===== src/rtl/tick_sample_fifo_pkg.sv =====
// tick_sample_fifo_pkg
//   Shared TX-chain definitions used by the tick-paced sample buffer:
//   - SAMPLE_WIDTH  : default sample width in bits
//   - IDLE_MIDSCALE : idle sample (mid-scale for an unsigned DAC)
//   - level_width() : occupancy counter width for a given FIFO depth
package tick_sample_fifo_pkg;

  localparam int unsigned SAMPLE_WIDTH = 8;

  localparam logic [SAMPLE_WIDTH-1:0] IDLE_MIDSCALE = 8'h80;

  // The counter needs one more bit than the pointers so it can hold 0..DEPTH.
  function automatic int unsigned level_width(input int unsigned depth);
    return $clog2(depth) + 1;
  endfunction

endpackage : tick_sample_fifo_pkg


===== src/rtl/tick_sample_fifo_if.sv =====
// tick_sample_fifo_if
//   Groups the sample input handshake and the DAC output side.
//   s_data / s_valid / s_ready : upstream valid/ready sample stream
//   m_data / m_strobe          : registered sample and one-cycle new-sample pulse
//   Modports:
//     master : the environment (drives samples, observes the DAC side)
//     slave  : the buffer itself
interface tick_sample_fifo_if
  import tick_sample_fifo_pkg::*;
#(
  parameter int unsigned DATA_WIDTH = SAMPLE_WIDTH
);

  logic [DATA_WIDTH-1:0] s_data;
  logic                  s_valid;
  logic                  s_ready;
  logic [DATA_WIDTH-1:0] m_data;
  logic                  m_strobe;

  modport master (
    output s_data,
    output s_valid,
    input  s_ready,
    input  m_data,
    input  m_strobe
  );

  modport slave (
    input  s_data,
    input  s_valid,
    output s_ready,
    output m_data,
    output m_strobe
  );

endinterface : tick_sample_fifo_if


===== src/rtl/tick_sample_fifo_sync_fifo_core.sv =====
// sync_fifo_core
//   Single-clock FIFO: register-array storage, wrapping pointers, occupancy
//   counter and full/empty flags. Requests are qualified internally, so a
//   write while full or a read while empty is ignored.
//   clk, rst         : clock, asynchronous active-low reset
//   wr_en_i/wr_data_i: write request and data
//   rd_en_i          : read request (advances the read pointer)
//   rd_data_o        : entry at the read pointer (combinational)
//   full_o, empty_o  : occupancy flags
//   level_o          : occupancy, 0..DEPTH
module sync_fifo_core
  import tick_sample_fifo_pkg::*;
#(
  parameter int unsigned DATA_WIDTH = SAMPLE_WIDTH,
  parameter int unsigned DEPTH      = 16
) (
  input  logic                          clk,
  input  logic                          rst,
  input  logic                          wr_en_i,
  input  logic [DATA_WIDTH-1:0]         wr_data_i,
  input  logic                          rd_en_i,
  output logic [DATA_WIDTH-1:0]         rd_data_o,
  output logic                          full_o,
  output logic                          empty_o,
  output logic [level_width(DEPTH)-1:0] level_o
);

  localparam int unsigned AW = $clog2(DEPTH);
  localparam int unsigned LW = level_width(DEPTH);

  logic [DATA_WIDTH-1:0] mem_q [DEPTH];
  logic [AW-1:0]         wr_ptr_q, wr_ptr_d;
  logic [AW-1:0]         rd_ptr_q, rd_ptr_d;
  logic [LW-1:0]         level_q,  level_d;
  logic                  push;
  logic                  pop;

  assign full_o  = (level_q == LW'(DEPTH));
  assign empty_o = (level_q == '0);

  assign push = wr_en_i && !full_o;
  assign pop  = rd_en_i && !empty_o;

  // Writes only happen when not full, so the slot being written is never the
  // one being read in the same cycle; a plain array read is hazard-free.
  assign rd_data_o = mem_q[rd_ptr_q];
  assign level_o   = level_q;

  always_comb begin
    wr_ptr_d = wr_ptr_q;
    rd_ptr_d = rd_ptr_q;
    level_d  = level_q;
    if (push) begin
      wr_ptr_d = wr_ptr_q + AW'(1);
    end
    if (pop) begin
      rd_ptr_d = rd_ptr_q + AW'(1);
    end
    unique case ({push, pop})
      2'b10:   level_d = level_q + LW'(1);
      2'b01:   level_d = level_q - LW'(1);
      default: level_d = level_q;
    endcase
  end

  always_ff @(posedge clk or negedge rst) begin
    if (!rst) begin
      wr_ptr_q <= '0;
      rd_ptr_q <= '0;
      level_q  <= '0;
    end else begin
      wr_ptr_q <= wr_ptr_d;
      rd_ptr_q <= rd_ptr_d;
      level_q  <= level_d;
    end
  end

  // Storage needs no reset: the pointers define which entries are live.
  always_ff @(posedge clk) begin
    if (push) begin
      mem_q[wr_ptr_q] <= wr_data_i;
    end
  end

endmodule : sync_fifo_core


===== src/rtl/tick_sample_fifo.sv =====
// tick_sample_fifo
//   Sample buffer between the modulator/host and the DAC/PWM stage. Samples
//   are accepted on a valid/ready handshake; each tick releases exactly one
//   registered sample with a one-cycle m_strobe. An enabled tick on an empty
//   FIFO emits IDLE_VALUE and sets the sticky underrun flag; a disabled tick
//   emits IDLE_VALUE without popping.
//   clk, rst      : clock, asynchronous active-low reset
//   enable        : ticks pop the FIFO when high
//   tick          : one-cycle sample strobe
//   clr_underrun  : synchronous clear of underrun (a same-cycle set wins)
//   underrun      : sticky underrun flag
//   level         : FIFO occupancy, 0..DEPTH
//   bus (slave)   : s_data/s_valid/s_ready in, m_data/m_strobe out
module tick_sample_fifo
  import tick_sample_fifo_pkg::*;
#(
  parameter int unsigned           DATA_WIDTH = SAMPLE_WIDTH,
  parameter int unsigned           DEPTH      = 16,
  parameter logic [DATA_WIDTH-1:0] IDLE_VALUE = DATA_WIDTH'(IDLE_MIDSCALE)
) (
  input  logic                          clk,
  input  logic                          rst,
  input  logic                          enable,
  input  logic                          tick,
  input  logic                          clr_underrun,
  output logic                          underrun,
  output logic [level_width(DEPTH)-1:0] level,
  tick_sample_fifo_if.slave             bus
);

  logic [DATA_WIDTH-1:0] fifo_rd_data;
  logic                  fifo_full;
  logic                  fifo_empty;
  logic                  pop;
  logic                  starve;

  logic [DATA_WIDTH-1:0] m_data_q,   m_data_d;
  logic                  m_strobe_q, m_strobe_d;
  logic                  underrun_q, underrun_d;

  sync_fifo_core #(
    .DATA_WIDTH (DATA_WIDTH),
    .DEPTH      (DEPTH)
  ) u_core (
    .clk       (clk),
    .rst       (rst),
    .wr_en_i   (bus.s_valid),
    .wr_data_i (bus.s_data),
    .rd_en_i   (pop),
    .rd_data_o (fifo_rd_data),
    .full_o    (fifo_full),
    .empty_o   (fifo_empty),
    .level_o   (level)
  );

  // Readiness depends only on occupancy, never on tick or s_valid.
  assign bus.s_ready = !fifo_full;

  assign pop    = tick && enable && !fifo_empty;
  assign starve = tick && enable &&  fifo_empty;

  always_comb begin
    m_data_d   = m_data_q;
    m_strobe_d = tick;
    underrun_d = underrun_q;
    if (tick) begin
      m_data_d = pop ? fifo_rd_data : IDLE_VALUE;
    end
    // Set has priority over clear so an underrun in the clear cycle is kept.
    if (starve) begin
      underrun_d = 1'b1;
    end else if (clr_underrun) begin
      underrun_d = 1'b0;
    end
  end

  always_ff @(posedge clk or negedge rst) begin
    if (!rst) begin
      m_data_q   <= IDLE_VALUE;
      m_strobe_q <= 1'b0;
      underrun_q <= 1'b0;
    end else begin
      m_data_q   <= m_data_d;
      m_strobe_q <= m_strobe_d;
      underrun_q <= underrun_d;
    end
  end

  assign bus.m_data   = m_data_q;
  assign bus.m_strobe = m_strobe_q;
  assign underrun     = underrun_q;

endmodule : tick_sample_fifo


===== src/flat_wrapper.sv =====
// flat-port wrapper written by rule: the top's interface ports become plain ports
module tick_sample_fifo_flat import tick_sample_fifo_pkg::*;
#(
  parameter int unsigned           DATA_WIDTH = SAMPLE_WIDTH,
  parameter int unsigned           DEPTH      = 16,
  parameter logic [DATA_WIDTH-1:0] IDLE_VALUE = DATA_WIDTH'(IDLE_MIDSCALE)
)
  (clk, rst, enable, tick, clr_underrun, underrun, level, bus_s_data, bus_s_valid, bus_s_ready, bus_m_data, bus_m_strobe);
  tick_sample_fifo_if #(.DATA_WIDTH(DATA_WIDTH)) bus_i ();
  input  logic clk;
  input  logic rst;
  input  logic enable;
  input  logic tick;
  input  logic clr_underrun;
  output logic underrun;
  output logic [level_width(DEPTH)-1:0] level;
  input wire logic [$bits(bus_i.s_data)-1:0] bus_s_data;
  input wire logic [$bits(bus_i.s_valid)-1:0] bus_s_valid;
  output wire logic [$bits(bus_i.s_ready)-1:0] bus_s_ready;
  output wire logic [$bits(bus_i.m_data)-1:0] bus_m_data;
  output wire logic [$bits(bus_i.m_strobe)-1:0] bus_m_strobe;
  assign bus_i.s_data = bus_s_data;
  assign bus_i.s_valid = bus_s_valid;
  assign bus_s_ready = bus_i.s_ready;
  assign bus_m_data = bus_i.m_data;
  assign bus_m_strobe = bus_i.m_strobe;
  tick_sample_fifo #(.DATA_WIDTH(DATA_WIDTH), .DEPTH(DEPTH), .IDLE_VALUE(IDLE_VALUE)) u_core (.clk(clk), .rst(rst), .enable(enable), .tick(tick), .clr_underrun(clr_underrun), .underrun(underrun), .level(level), .bus(bus_i));
endmodule

===== config.mk =====
export PLATFORM = ihp-sg13g2
export DESIGN_NAME = tick_sample_fifo_flat
export DESIGN_NICKNAME = d
export VERILOG_FILES = /design/src/rtl/tick_sample_fifo_pkg.sv /design/src/rtl/tick_sample_fifo_if.sv /design/src/rtl/tick_sample_fifo_sync_fifo_core.sv /design/src/rtl/tick_sample_fifo.sv /design/src/flat_wrapper.sv
export SDC_FILE = /design/constraint.sdc
export NUM_CORES = 1
export LEC_CHECK = 0
export ABC_AREA = 1
export BUFFER_PORTS_ARGS = -buffer_cell sg13g2_buf_2
export CELL_PAD_IN_SITES_DETAIL_PLACEMENT = 0
export CELL_PAD_IN_SITES_GLOBAL_PLACEMENT = 1
export CORE_MARGIN = 24
export CORE_UTILIZATION = 43
export DETAILED_ROUTE_END_ITERATION = 16
export PLACE_DENSITY_LB_ADDON = 0.1
export SLEW_MARGIN = 10
export SYNTH_ARGS = -nofsm -noshare
export SYNTH_HDL_FRONTEND = slang
export SYNTH_SLANG_ARGS = --single-unit
export TNS_END_PERCENT = 30

===== constraint.sdc =====
create_clock -name clk -period 2 [get_ports clk]
set_input_delay 0.5 -clock clk [delete_from_list [all_inputs] [get_ports clk]]
set_output_delay 0.5 -clock clk [all_outputs]
set_load 0.01 [all_outputs]

## Word level (Yosys, flattened, before mapping)

Memories as Yosys holds them, arrays and structs flattened.
Cells that the tools add are included.

- Bits in registers: 23
- Latch bits: 0
- RAM bits: 128
- Memory bits (read-only): 0
- Output and inout port bits: 16
- Memories: 1

- $add $sub $neg: 4
- Multiply operators: 0
- Divide/modulo/power cells: 0
- Order comparisons: 0
- Equal/unequal tests: 3
- Shift operators: 0
- Multiplexer cells: 6
- Bitwise logic cells: 0
- Reduce and logical (&&, ||, !) cells: 10

Memory list:

| memory | words | bits a word | read ports | clocked after memory_dff | wr ports | RTL line | RTL |
|---|---|---|---|---|---|---|---|
| u_core.u_core.mem_q | 16 | 8 | 1 | 0 | 1 | tick_sample_fifo_sync_fifo_core.sv:31 | `logic [DATA_WIDTH-1:0] mem_q [DEPTH];` |

Operator list:

| operator | count |
|---|---|
| $pmux W5 S2 | 1 |
| $add A4 B1 Y4 const B | 2 |
| $mux W8 | 1 |
| $add A5 B1 Y5 const B | 1 |
| $eq A5 B5 Y1 const B | 1 |
| $logic_and A1 B1 Y1 | 5 |
| $logic_not A5 Y1 | 1 |
| $sub A5 B1 Y5 const B | 1 |
| $mux W1 | 4 |
| $reduce_bool A2 Y1 | 2 |
| $eq A2 B1 Y1 const B | 1 |
| $eq A2 B2 Y1 const B | 1 |
| $logic_not A1 Y1 | 2 |

## Depth between registers and ports, before layout

Gate-level depths: netlist (run 1).

- Depth after elaboration: 6
- Depth in mapped cells: 14
- Mapped depth without buffers: 13

## By module

A second synthesis (run 1) with hierarchy kept.

- Cells, all modules: 785
- Area, all modules: 12985.3 um^2

By module, submodules not included:

| module | times used | cells each | area an instance (um^2) | sequential area each (um^2) |
|---|---|---|---|---|
| sync_fifo_core | 1 | 742 | 12246.8 | 6907.4 |
| tick_sample_fifo | 1 | 43 | 738.5 | 489.9 |

## Least setup slack after synthesis (run 1)

Ideal clock, no wire load.

- Kind: input -> register
- From: input port enable
- To: register u_core.u_core.level_q[4], in the netlist u_core.u_core.level_o[4]
- Arrival: 1.295 ns
- Setup slack: 0.581 ns
- Cell stages on the path: 10
- Buffers on the path: 1
- Path through: nand2_1 -> inv_1 -> nor2b_1 -> buf_8 -> nand2_2 -> nor2_2 -> a21oi_2 -> o21ai_1 -> nand2_1 -> xnor2_1

- Longest elaborated chain between the ends: 5
- Elaborated cells between the ends (all ways): 7
- Classes of those cells: eq/ne (2); mux (1); reduce/logical (4)

RTL lines:

| what | RTL line | RTL |
|---|---|---|
| from (decl) | flat_wrapper.sv:12 | `input logic enable;` |
| $logic_and A1 B1 Y1 (*) (2 in series) | tick_sample_fifo.sv:59 | `assign pop = tick && enable && !fifo_empty;` |
| $logic_and A1 B1 Y1 (*) | tick_sample_fifo_sync_fifo_core.sv:42 | `assign pop = rd_en_i && !empty_o;` |
| $eq A2 B1 Y1 / $eq A2 B2 Y1 (equally long branches) | tick_sample_fifo_sync_fifo_core.sv:59 | `unique case ({push, pop})` |
| $pmux W5 S2 / $reduce_bool A2 Y1 (equally long branches) | - |  |
| to (signal assigned) | tick_sample_fifo_sync_fifo_core.sv:74 | `level_q <= level_d;` |
| to (decl) | tick_sample_fifo_sync_fifo_core.sv:34 | `logic [LW-1:0] level_q, level_d;` |

Mark *: on every way between the ends. The rest lies on a longest branch, timed or not.
A chain may end at the register's enable or synchronous reset.

## Worst setup path in the final report (run 1)

- From: register u_core.u_core.rd_ptr_q[1]
- To: register u_core.m_data_q[6], in the netlist u_core.bus.m_data[6]

- Longest elaborated chain between the ends: 2

RTL lines:

| what | RTL line | RTL |
|---|---|---|
| from (decl) | tick_sample_fifo_sync_fifo_core.sv:33 | `logic [AW-1:0] rd_ptr_q, rd_ptr_d;` |
| from (signal assigned) | tick_sample_fifo_sync_fifo_core.sv:73 | `rd_ptr_q <= rd_ptr_d;` |
| $mem_v2 Z16 W8 | - |  |
| $mux W8 | tick_sample_fifo.sv:67 | `m_data_d = pop ? fifo_rd_data : IDLE_VALUE;` |
| to (signal assigned) | tick_sample_fifo.sv:83 | `m_data_q <= m_data_d;` |
| to (decl) | tick_sample_fifo.sv:37 | `logic [DATA_WIDTH-1:0] m_data_q, m_data_d;` |

Every way passes these cells.

==> impl_metrics.json, run 1 <==
{
  "synth_comb_area_leader": "simple AND/OR/NAND/NOR gates",
  "grt_pass1_wl_mm": 42.3,
  "io_buffers": 29,
  "vias": 5876,
  "crit_family": "buffers and inverters",
  "r2r_slack_ns": 0.47,
  "path_clk_slew_ns": 0.03,
  "critical_path_class": "register to register",
  "cts_inserted_buffers": 49,
  "crit_fanout": 8,
  "whs_path_depth": 1,
  "final.setup.tns_ns": 0,
  "synth_warnings": 1,
  "skew_ns": 0.00752,
  "synthMuxAreaShare_pct": 0,
  "crit_top_cell": "a21oi_1",
  "io_pins": 30,
  "drcViolationCount": 0,
  "overflow": 0,
  "cpMaxStageDelayCell": "dfrbpq_1",
  "drt-vias-per-instance": 5.76,
  "fin_crit_ns": 1.53,
  "holdWs_ns": 0.245,
  "power_density_nw_per_um2": 818,
  "clock_latency_ns": 0.37,
  "startpoint_type": "register",
  "cp.required_ns": 2.25,
  "diodes": 0,
  "rsz0062_at_grt": "false",
  "cts_setup_buffers": 0,
  "die_h_um": 220,
  "arrival_ns": 1.78,
  "slew_headroom_pct": 84.8,
  "period_share_pct": 76.6,
  "synth_seq_cells": 151,
  "fp.dieW_um": 220,
  "path_cells": "nand2_1, inv_1, buf_2, buf_1, a21oi_1, nand3_1, a21oi_1, nor3_1, a21o_1",
  "synth.distinct_cells": 26,
  "min_path_type": "primary input to register",
  "drv_cap": 0,
  "setup_violations": 0,
  "synth_top_area_share_pct": 57.8,
  "drv_fanout": 1,
  "fmax_mhz": 653,
  "slew_viol_final": 0,
  "outcome": "complete, but fails checks",
  "hpwl_mm": 21.1,
  "wirelength_mm": 27.8,
  "clockRootBuffer": "buf_8",
  "cts_buffer_depth": 3,
  "ctsResizeCount": 0,
  "min_from": "tick",
  "timing.rr.end": "u_core.bus.m_data[6]$_DFFE_PN0P_",
  "tritoncts": "built",
  "syn_to_final_growth_pct": 22.5,
  "cts.htree.levels": 5,
  "place.gp.congestion": 0.512,
  "clock-sinks": 151,
  "grt_pass1_vias": 5966,
  "core_area_um2": 28700,
  "worst-path-buf-inv": 3,
  "ant_nets": 0,
  "nets": 1028,
  "avgSynthCellArea_um2": 16.5,
  "violations": "fanout limit",
  "routedWlPerCell_um": 27.3,
  "grt_max_degree": 17,
  "total_leakage_power_uw": 0.892,
  "tightest_slew_ns": 0.382,
  "synth_area_leader_cell": "dfrbpq_1",
  "slowest_delay_ns": 0.27,
  "ys_top_cells_by_area": "dfrbpq_1 (58%), o21ai_1 (9.9%), nand2_1 (8.9%), nand3_1 (4.0%), a21oi_1 (3.8%)",
  "syn_inst": 776,
  "start_util_pct": 44.6,
  "ir_drop_mv": 19.4,
  "syn_area_um2": 12800,
  "dieArea_um2": 48600,
  "cts_hold_buf": 0,
  "dr.pass1.iters": 4,
  "cp-end-kind": "register",
  "min_to": "u_core.bus.m_strobe$_DFF_PN0_",
  "drive_above_1_share_pct": 11.3,
  "reg2reg_from": "u_core.u_core.rd_ptr_q[1]$_DFFE_PN0P_",
  "grt_use_total_pct": 7.75,
  "antenna_found_initial": 0,
  "synth_compound_area_share_pct": 15.7,
  "fin_util_pct": 54.7,
  "drt_first_iter_violations": 206,
  "tapcell.inserted": 0,
  "hold_violations": 0,
  "synth-xor-area-share_pct": 1.02,
  "reg2reg_depth": 9,
  "rows": 44,
  "yosys.area_share.simple_pct": 20.4,
  "seq_area_frac_synth_pct": 57.8
}
## layer usage
layer | vias to the layer above | GRT usage (%) | wire (um)
Metal3 | 87 | 12.8 | 12700
Metal4 | 2 | 0 | 718
Metal1 | 3069 | - | -
Metal2 | 2718 | 18.8 | 14400
Metal5 | - | 0 | 4
## state kept, by name, indices dropped and copies added (netlist names)
signal                  count
u_core.u_core.level_o       5
u_core.bus.m_data           8
u_core.bus.m_strobe         1
u_core.u_core.rd_ptr_q      4
u_core.underrun             1
u_core.u_core.wr_ptr_q      4
u_core.u_core.mem_q       128
## cell usage after synthesis
cell type and instances:
nand2_1 156, dfrbpq_1 151, o21ai_1 140, nand3_1 56, a21oi_1 54, nand2b_1 40, inv_1 36, buf_1 23
nor2_1 22, nand2_2 20, buf_2 17, a22oi_1 13, nor3_1 8, xnor2_1 8, a21o_1 6, buf_4 6
nor2_2 6, nor2b_1 3, inv_2 2, nor2b_2 2, nor3_2 2, a21oi_2 1, a221oi_1 1, buf_8 1
tiehi 1, xor2_1 1
## how the worst max path moves through the flow
stage | end | cells after the start | from
after floorplan | u_core.u_core.level_o[4]$_DFFE_PN0P_ | 10 | enable
after global placement | u_core.u_core.mem_q[4][2]$_DFFE_PP_ | 7 | bus_s_valid
after detailed placement | u_core.u_core.mem_q[4][2]$_DFFE_PP_ | 6 | bus_s_valid
after CTS | u_core.u_core.mem_q[4][2]$_DFFE_PP_ | 7 | u_core.u_core.level_o[2]$_DFFE_PN0P_
after global routing | u_core.bus.m_data[4]$_DFFE_PN0P_ | 9 | u_core.u_core.rd_ptr_q[1]$_DFFE_PN0P_
final | u_core.bus.m_data[6]$_DFFE_PN0P_ | 9 | u_core.u_core.rd_ptr_q[1]$_DFFE_PN0P_
## final cells by class
type / count / area, um2
fill: 1656 / 13000
sequential: 151 / 7400
multi-input combinational: 539 / 4740
clock buffer: 49 / 1500
tie: 128 / 929
timing repair buffer: 107 / 836
inverter: 38 / 210
clock inverter: 9 / 49.0
## layout by cell type, fill, tap and decap left out, types with 6 or more instances in the layout
cell      instances
nand2_1         156
dfrbpq_1        151
o21ai_1         140
tiehi           128
buf_1            74
nand3_1          56
a21oi_1          54
inv_1            45
nand2b_1         40
buf_8            33
buf_2            33
nor2_1           22
nand2_2          20
buf_16           16
a22oi_1          13
xnor2_1           8
nor3_1            8
nor2_2            6
a21o_1            6
## cell families (layout without fill, tap and decap cells)
| logic type | Yosys count | count (layout) |
|---|---|---|
| and+or+nand+nor | 315 | 315 |
| AOI/OAI and AO/OA | 215 | 215 |
| buffers and inverters | 85 | 203 |
| DFF | 151 | 151 |
| xor gates and xnor gates | 9 | 9 |
| other | 1 | 128 |
## report_power, final
part	switching [uW]	total, uW	internal, uW
Sequential	544	6480	5940
Combinational	1820	2910	1080
Clock	1040	3420	2380
Total	3410	12800	9410
## per-stage QoR
step,worst slack (ns),total power (uW),instance area (um2),instances
6_report,0.469,12800,15700,1021
2_1_floorplan,0.581,8310,13700,903
4_1_cts,0.467,12800,15700,1021
3_3_place_gp,0.398,9330,14100,963
3_5_place_dp,0.353,9400,14100,963
5_1_grt,0.331,13400,15700,1021
No activity file was read; power rests on OpenSTA's default activity.
==> inputs of run 2 (changes only) <==
- clock period: 2 -> 1.5 ns (I/O delays scaled with it)
==> impl_metrics.json, run 2 (synthesis results as in run 1) <==
{
  "period_share_pct": 94.2,
  "min_from": "tick",
  "cpMaxStageDelayCell": "dfrbpq_1",
  "core_area_um2": 28700,
  "cts_inserted_buffers": 49,
  "grt_pass1_vias": 6103,
  "grt_max_degree": 17,
  "syn_to_final_growth_pct": 24.8,
  "diodes": 0,
  "min_path_type": "primary input to register",
  "switching_share_pct": 26.4,
  "cts_hold_buf": 0,
  "nets": 1050,
  "drive_above_1_share_pct": 13.8,
  "layout_commonest_cell": "nand2_1",
  "fmax_mhz": 708,
  "hold_violations": 0,
  "place.gp.congestion": 0.516,
  "clock_latency_ns": 0.37,
  "tapcell.inserted": 0,
  "cts_buffer_depth": 3,
  "clockRootBuffer": "buf_8",
  "path_cells": "inv_1, nor2_2, buf_1, a21oi_1, nand3_1, nand3_1, a21oi_1, a21o_1",
  "power_density_nw_per_um2": 1080,
  "die_h_um": 220,
  "regMostFlops": "u_core.u_core.mem_q",
  "crit_family": "simple AND/OR/NAND/NOR gates",
  "skew_ns": 0.00382,
  "clock-sinks": 151,
  "vias": 6054,
  "startpoint_type": "register",
  "reg2reg_depth": 8,
  "stdcell_area_um2": 16000,
  "largest_reg_flops": 128,
  "rsz0062_at_grt": "false",
  "gr-usage-metal4_pct": 0.527,
  "drt_first_iter_violations": 306,
  "clock_power_share_pct": 26.7,
  "cts.htree.levels": 5,
  "power_uw": 17200,
  "routedWlPerCell_um": 26.2,
  "dr.pass1.iters": 4,
  "fp.dieW_um": 220,
  "cp.required_ns": 1.75,
  "dieArea_um2": 48600,
  "critical_path_class": "register to register",
  "reg2reg_from": "u_core.u_core.rd_ptr_q[1]$_DFFE_PN0P_",
  "io_pins": 30,
  "crit_end": "u_core.bus.m_data[5]$_DFFE_PN0P_",
  "startpoint": "u_core.u_core.rd_ptr_q[1]$_DFFE_PN0P_",
  "tightest_slew_ns": 0.354,
  "violations": "fanout limit",
  "ir_drop_mv": 11.3,
  "drv_cap": 0,
  "hpwl_mm": 20.9,
  "timing.rr.end": "u_core.bus.m_data[5]$_DFFE_PN0P_",
  "start_util_pct": 44.6,
  "mostFrequentLayoutCells": "nand2_1 (155), dfrbpq_1 (150), o21ai_1 (140)",
  "final.setup.tns_ns": 0,
  "cp-end-kind": "register",
  "worst-path-buf-inv": 2,
  "total_leakage_power_uw": 0.885,
  "drt-vias-per-instance": 5.80,
  "slew_viol_final": 0,
  "grt_busiest_layer": "Metal2",
  "ant_nets": 0,
  "arrival_ns": 1.66,
  "p_comb_share_pct": 23.5,
  "path_clk_slew_ns": 0.03,
  "crit_fanout": 8,
  "path_depth": 8,
  "wirelength_mm": 27.3,
  "p_switching_uw": 4530,
  "outcome": "complete, but fails checks",
  "overflow": 0,
  "fin_crit_ns": 1.41,
  "power_frac_seq_pct": 49.8,
  "io_buffers": 29,
  "antenna_found_initial": 0,
  "slowest_delay_ns": 0.23,
  "dpl_worst_slack_ns": 0.00288,
  "worst_slack_ns": 0.0868,
  "tritoncts": "built",
  "drcViolationCount": 0,
  "setup_violations": 0,
  "dpl-instance-area_um2": 14400,
  "grtUsagemetal3_pct": 12.2,
  "r2r_slack_ns": 0.09,
  "grt_util_metal2_pct": 18.4,
  "drv_fanout": 1,
  "grt_use_total_pct": 7.59,
  "rows": 44,
  "slew_headroom_pct": 85.9,
  "grt_pass1_wl_mm": 41.5,
  "power.internal_uw": 12700
}
-- run 2: cell types whose count changed in the layout (fill, tap and decap cells not counted) --
cell	previous run	this run
buf_4	0	9
buf_1	74	69
buf_2	33	49
nand2_1	156	155
dfrbpq_1	151	150
dfrbpq_2	0	1
buf_8	33	35
nand2_2	20	21
-- run 2: through the flow --
stage | util (%) | hold slack (ns) | std cells
6_report | 55.7 | 0.124 | 1043
5_1_grt | 55.7 | 0.0897 | 1043
4_1_cts | 55.6 | 0.0977 | 1041
3_5_place_dp | 50.2 | 0.279 | 983
3_3_place_gp | 50.2 | 0.276 | 983
2_1_floorplan | - | 0.266 | 903
-- run 2: what timing repair did --
action,4_1_cts,5_1_grt
resized for setup,0,5
endpoints found under the setup margin,0,14
endpoints found under the hold margin,0,0
setup buffers,0,2
-- run 2: routing by layer --
metal	vias up	share of wire [%]	wire, um
Metal5	-	0	0
Metal4	0	4.5	1230
Metal3	165	45	12200
Metal2	2774	51	13900
Metal1	3115	-	-
-- run 2: power groups by stage --
stage | logic (uW) | registers, uW | clock network, uW
after CTS | 4010 | 8580 | 4600
after floorplan | 2680 | 8410 | 0
after global routing | 4530 | 8710 | 4790
after global placement | 3930 | 8590 | 0
after detailed placement | 4000 | 8610 | 0
final | 4040 | 8570 | 4580
-- run 2: how the worst min path moves through the flow --
stage | end | depth (start not counted)
after detailed placement | u_core.u_core.mem_q[9][1]$_DFFE_PP_ | 2
after floorplan | u_core.u_core.mem_q[1][5]$_DFFE_PP_ | 2
after global routing | u_core.bus.m_strobe$_DFF_PN0_ | 1
final | u_core.bus.m_strobe$_DFF_PN0_ | 1
after CTS | u_core.bus.m_strobe$_DFF_PN0_ | 1
after global placement | u_core.u_core.mem_q[9][5]$_DFFE_PP_ | 2
-- run 2: layout make-up --
| cell class | instances | area [um2] |
|---|---|---|
| timing repair buffer | 129 | 1120 |
| sequential | 151 | 7400 |
| inverter | 38 | 210 |
| clock inverter | 9 | 49.0 |
| multi-input combinational | 539 | 4740 |
| clock buffer | 49 | 1500 |
| tie | 128 | 929 |
| fill | 1610 | 12700 |
==> inputs of run 3 (changes only) <==
- SYNTH_HIERARCHICAL: not set -> 1
==> impl_metrics.json, run 3 <==
{
  "outcome": "complete, but fails checks",
  "violations": "fanout limit",
  "grt_pass1_vias": 6131,
  "reg2reg_depth": 13,
  "dieArea_um2": 49200,
  "yosys.area_share.simple_pct": 21.0,
  "antenna_found_initial": 0,
  "cp-end-kind": "register",
  "syn_to_final_growth_pct": 23.6,
  "cp.required_ns": 1.75,
  "grt_pass1_wl_mm": 41.8,
  "syn_inst": 785,
  "power_uw": 17300,
  "min_path_type": "primary input to register",
  "drcViolationCount": 0,
  "cts.htree.levels": 5,
  "wirelength_mm": 26.9,
  "syn_area_um2": 13000,
  "drt-vias-per-instance": 5.64,
  "skew_ns": 0.00547,
  "cts_setup_buffers": 0,
  "dominantRegCellSynth": "dfrbpq_1",
  "ys_top_cells_by_area": "dfrbpq_1 (57%), nand2_1 (10%), o21ai_1 (10%), nand3_1 (3.2%), a21oi_1 (2.6%)",
  "vias": 5887,
  "fmax_mhz": 720,
  "synth_warnings": 5,
  "setup_violations": 0,
  "slew_viol_final": 0,
  "synthTopCellsByCount": "nand2_1 (180), dfrbpq_1 (151), o21ai_1 (143)",
  "power.internal_uw": 12700,
  "clockRootBuffer": "buf_8",
  "synth_comb_area_leader": "simple AND/OR/NAND/NOR gates",
  "grt_max_degree": 17,
  "dr.pass1.iters": 5,
  "tightest_slew_ns": 0.307,
  "cts_buffer_depth": 3,
  "path_clk_slew_ns": 0.03,
  "drv_cap": 0,
  "layout_commonest_cell": "nand2_1",
  "total_leakage_power_uw": 0.939,
  "clock_power_share_pct": 26.5,
  "power_density_nw_per_um2": 1080,
  "cts_inserted_buffers": 49,
  "startpoint_type": "register",
  "final.setup.tns_ns": 0,
  "ctsResizeCount": 0,
  "dpl-instance-area_um2": 14500,
  "hold_violations": 0,
  "slew_headroom_pct": 87.7,
  "regMostFlops": "u_core/u_core/mem_q",
  "clock-sinks": 151,
  "avgSynthCellArea_um2": 16.5,
  "drv_fanout": 1,
  "overflow": 0,
  "die_h_um": 222,
  "period_share_pct": 92.6,
  "synth.distinct_cells": 29,
  "crit_fanout": 5,
  "arrival_ns": 1.64,
  "synth-xor-area-share_pct": 1.12,
  "critical_path_class": "register to register",
  "diodes": 0,
  "synth_area_leader_cell": "dfrbpq_1",
  "fp.dieW_um": 222,
  "ant_nets": 0,
  "wl_metal4_um": 579,
  "largest_reg_flops": 128,
  "grt_use_total_pct": 7.50,
  "seq_area_frac_synth_pct": 57.0,
  "nets": 1051,
  "p_comb_share_pct": 24.0,
  "wl_metal2_mm": 13.7,
  "whs_path_depth": 1,
  "top_layer": "Metal5",
  "synth_top_area_share_pct": 57.0,
  "synth_compound_area_share_pct": 15.0,
  "yosysMostFrequentCell": "nand2_1",
  "io_pins": 30,
  "routedWlPerCell_um": 25.8,
  "mostFrequentLayoutCells": "nand2_1 (180), dfrbpq_1 (151), o21ai_1 (143)",
  "hpwl_mm": 20.5,
  "rows": 45,
  "drive_above_1_share_pct": 15.7,
  "power_frac_seq_pct": 49.5,
  "stdcell_area_um2": 16100,
  "start_util_pct": 43.9,
  "tritoncts": "built",
  "tapcell.inserted": 0,
  "p_switching_uw": 4610,
  "place.gp.congestion": 0.490,
  "synth_seq_cells": 151,
  "rsz0062_at_grt": "false",
  "drt_first_iter_violations": 217,
  "ir_drop_mv": 21.0,
  "cts_hold_buf": 0,
  "synthMuxAreaShare_pct": 0.279,
  "core_area_um2": 29600,
  "switching_share_pct": 26.6,
  "fin_crit_ns": 1.39,
  "io_buffers": 29,
  "clock_latency_ns": 0.37,
  "metal3_length_mm": 12.6
}
==> run 3: critical path, cell delays in order (launching register included) <==
cell      delay [ns]
dfrbpq_1        0.20
nor2_2          0.08
nand2_1         0.10
nor2b_2         0.09
inv_4           0.04
nor2b_2         0.09
nor2b_2         0.09
nand2_2         0.07
nand2_2         0.07
a21oi_2         0.11
a21oi_1         0.06
nor2_1          0.11
nand3_1         0.11
nand2_2         0.05
==> run 3: kinds of logic (layout without fill, tap and decap cells) <==
kind of cell / after synthesis / after routing
and+or+nand+nor: 331 / 331
AOI/OAI and AO/OA: 204 / 204
DFF: 151 / 151
buffers and inverters: 86 / 218
xor gates and xnor gates: 10 / 10
muxes: 2 / 2
other: 1 / 128
==> run 3: stage by stage <==
step	cells	setup slack, ns	hold slack (ns)	utilization, %
6_report	1044	0.111	0.112	54.3
5_1_grt	1044	0.0108	0.0750	54.3
4_1_cts	1042	0.0583	0.0855	54.3
3_5_place_dp	984	0.0452	0.280	49.0
3_3_place_gp	984	0.0586	0.276	49.0
2_1_floorplan	912	0.144	0.266	-
==> run 3: power groups by stage <==
stage / sequential [uW] / clock (uW) / combinational [uW]
2_1_floorplan: 8390 / 0 / 2810
3_3_place_gp: 8610 / 0 / 4050
3_5_place_dp: 8630 / 0 / 4110
4_1_cts: 8600 / 4630 / 4150
5_1_grt: 8720 / 4840 / 4670
6_report: 8580 / 4600 / 4150
==> run 3: path summary, 6_finish.rpt <==
kind	startpoint	end	slack (ns)
worst max-delay path	u_core/u_core/level_o[1]$_DFFE_PN0P_	u_core/u_core/level_o[4]$_DFFE_PN0P_	0.11
worst min-delay path	tick	u_core/bus.m_strobe$_DFF_PN0_	0.11
worst min register to register	u_core/u_core/mem_q[9][0]$_DFFE_PP_	u_core/u_core/mem_q[9][0]$_DFFE_PP_	0.29
max in group asynchronous	rst	u_core/u_core/rd_ptr_q[0]$_DFFE_PN0P_	0.89
worst max register to register	u_core/u_core/level_o[1]$_DFFE_PN0P_	u_core/u_core/level_o[4]$_DFFE_PN0P_	0.11
min in group asynchronous	rst	u_core/u_core/level_o[0]$_DFFE_PN0P_	0.24
==> run 3: layer usage <==
metal,global-route usage (%),vias up
Metal1,-,3106
Metal2,17.6,2675
Metal3,12.8,102
Metal4,0.0451,4
Metal5,0.0500,-
==> run 3: layout make-up <==
cell class                      instances  area (um2)
Inverter                               40         232
Clock inverter                          9        49.0
Timing Repair Buffer                  120        1090
Tie cell                              128         929
Fill cell                            1668       13500
Multi-Input combinational cell        547        4860
Sequential cell                       151        7400
Clock buffer                           49        1500
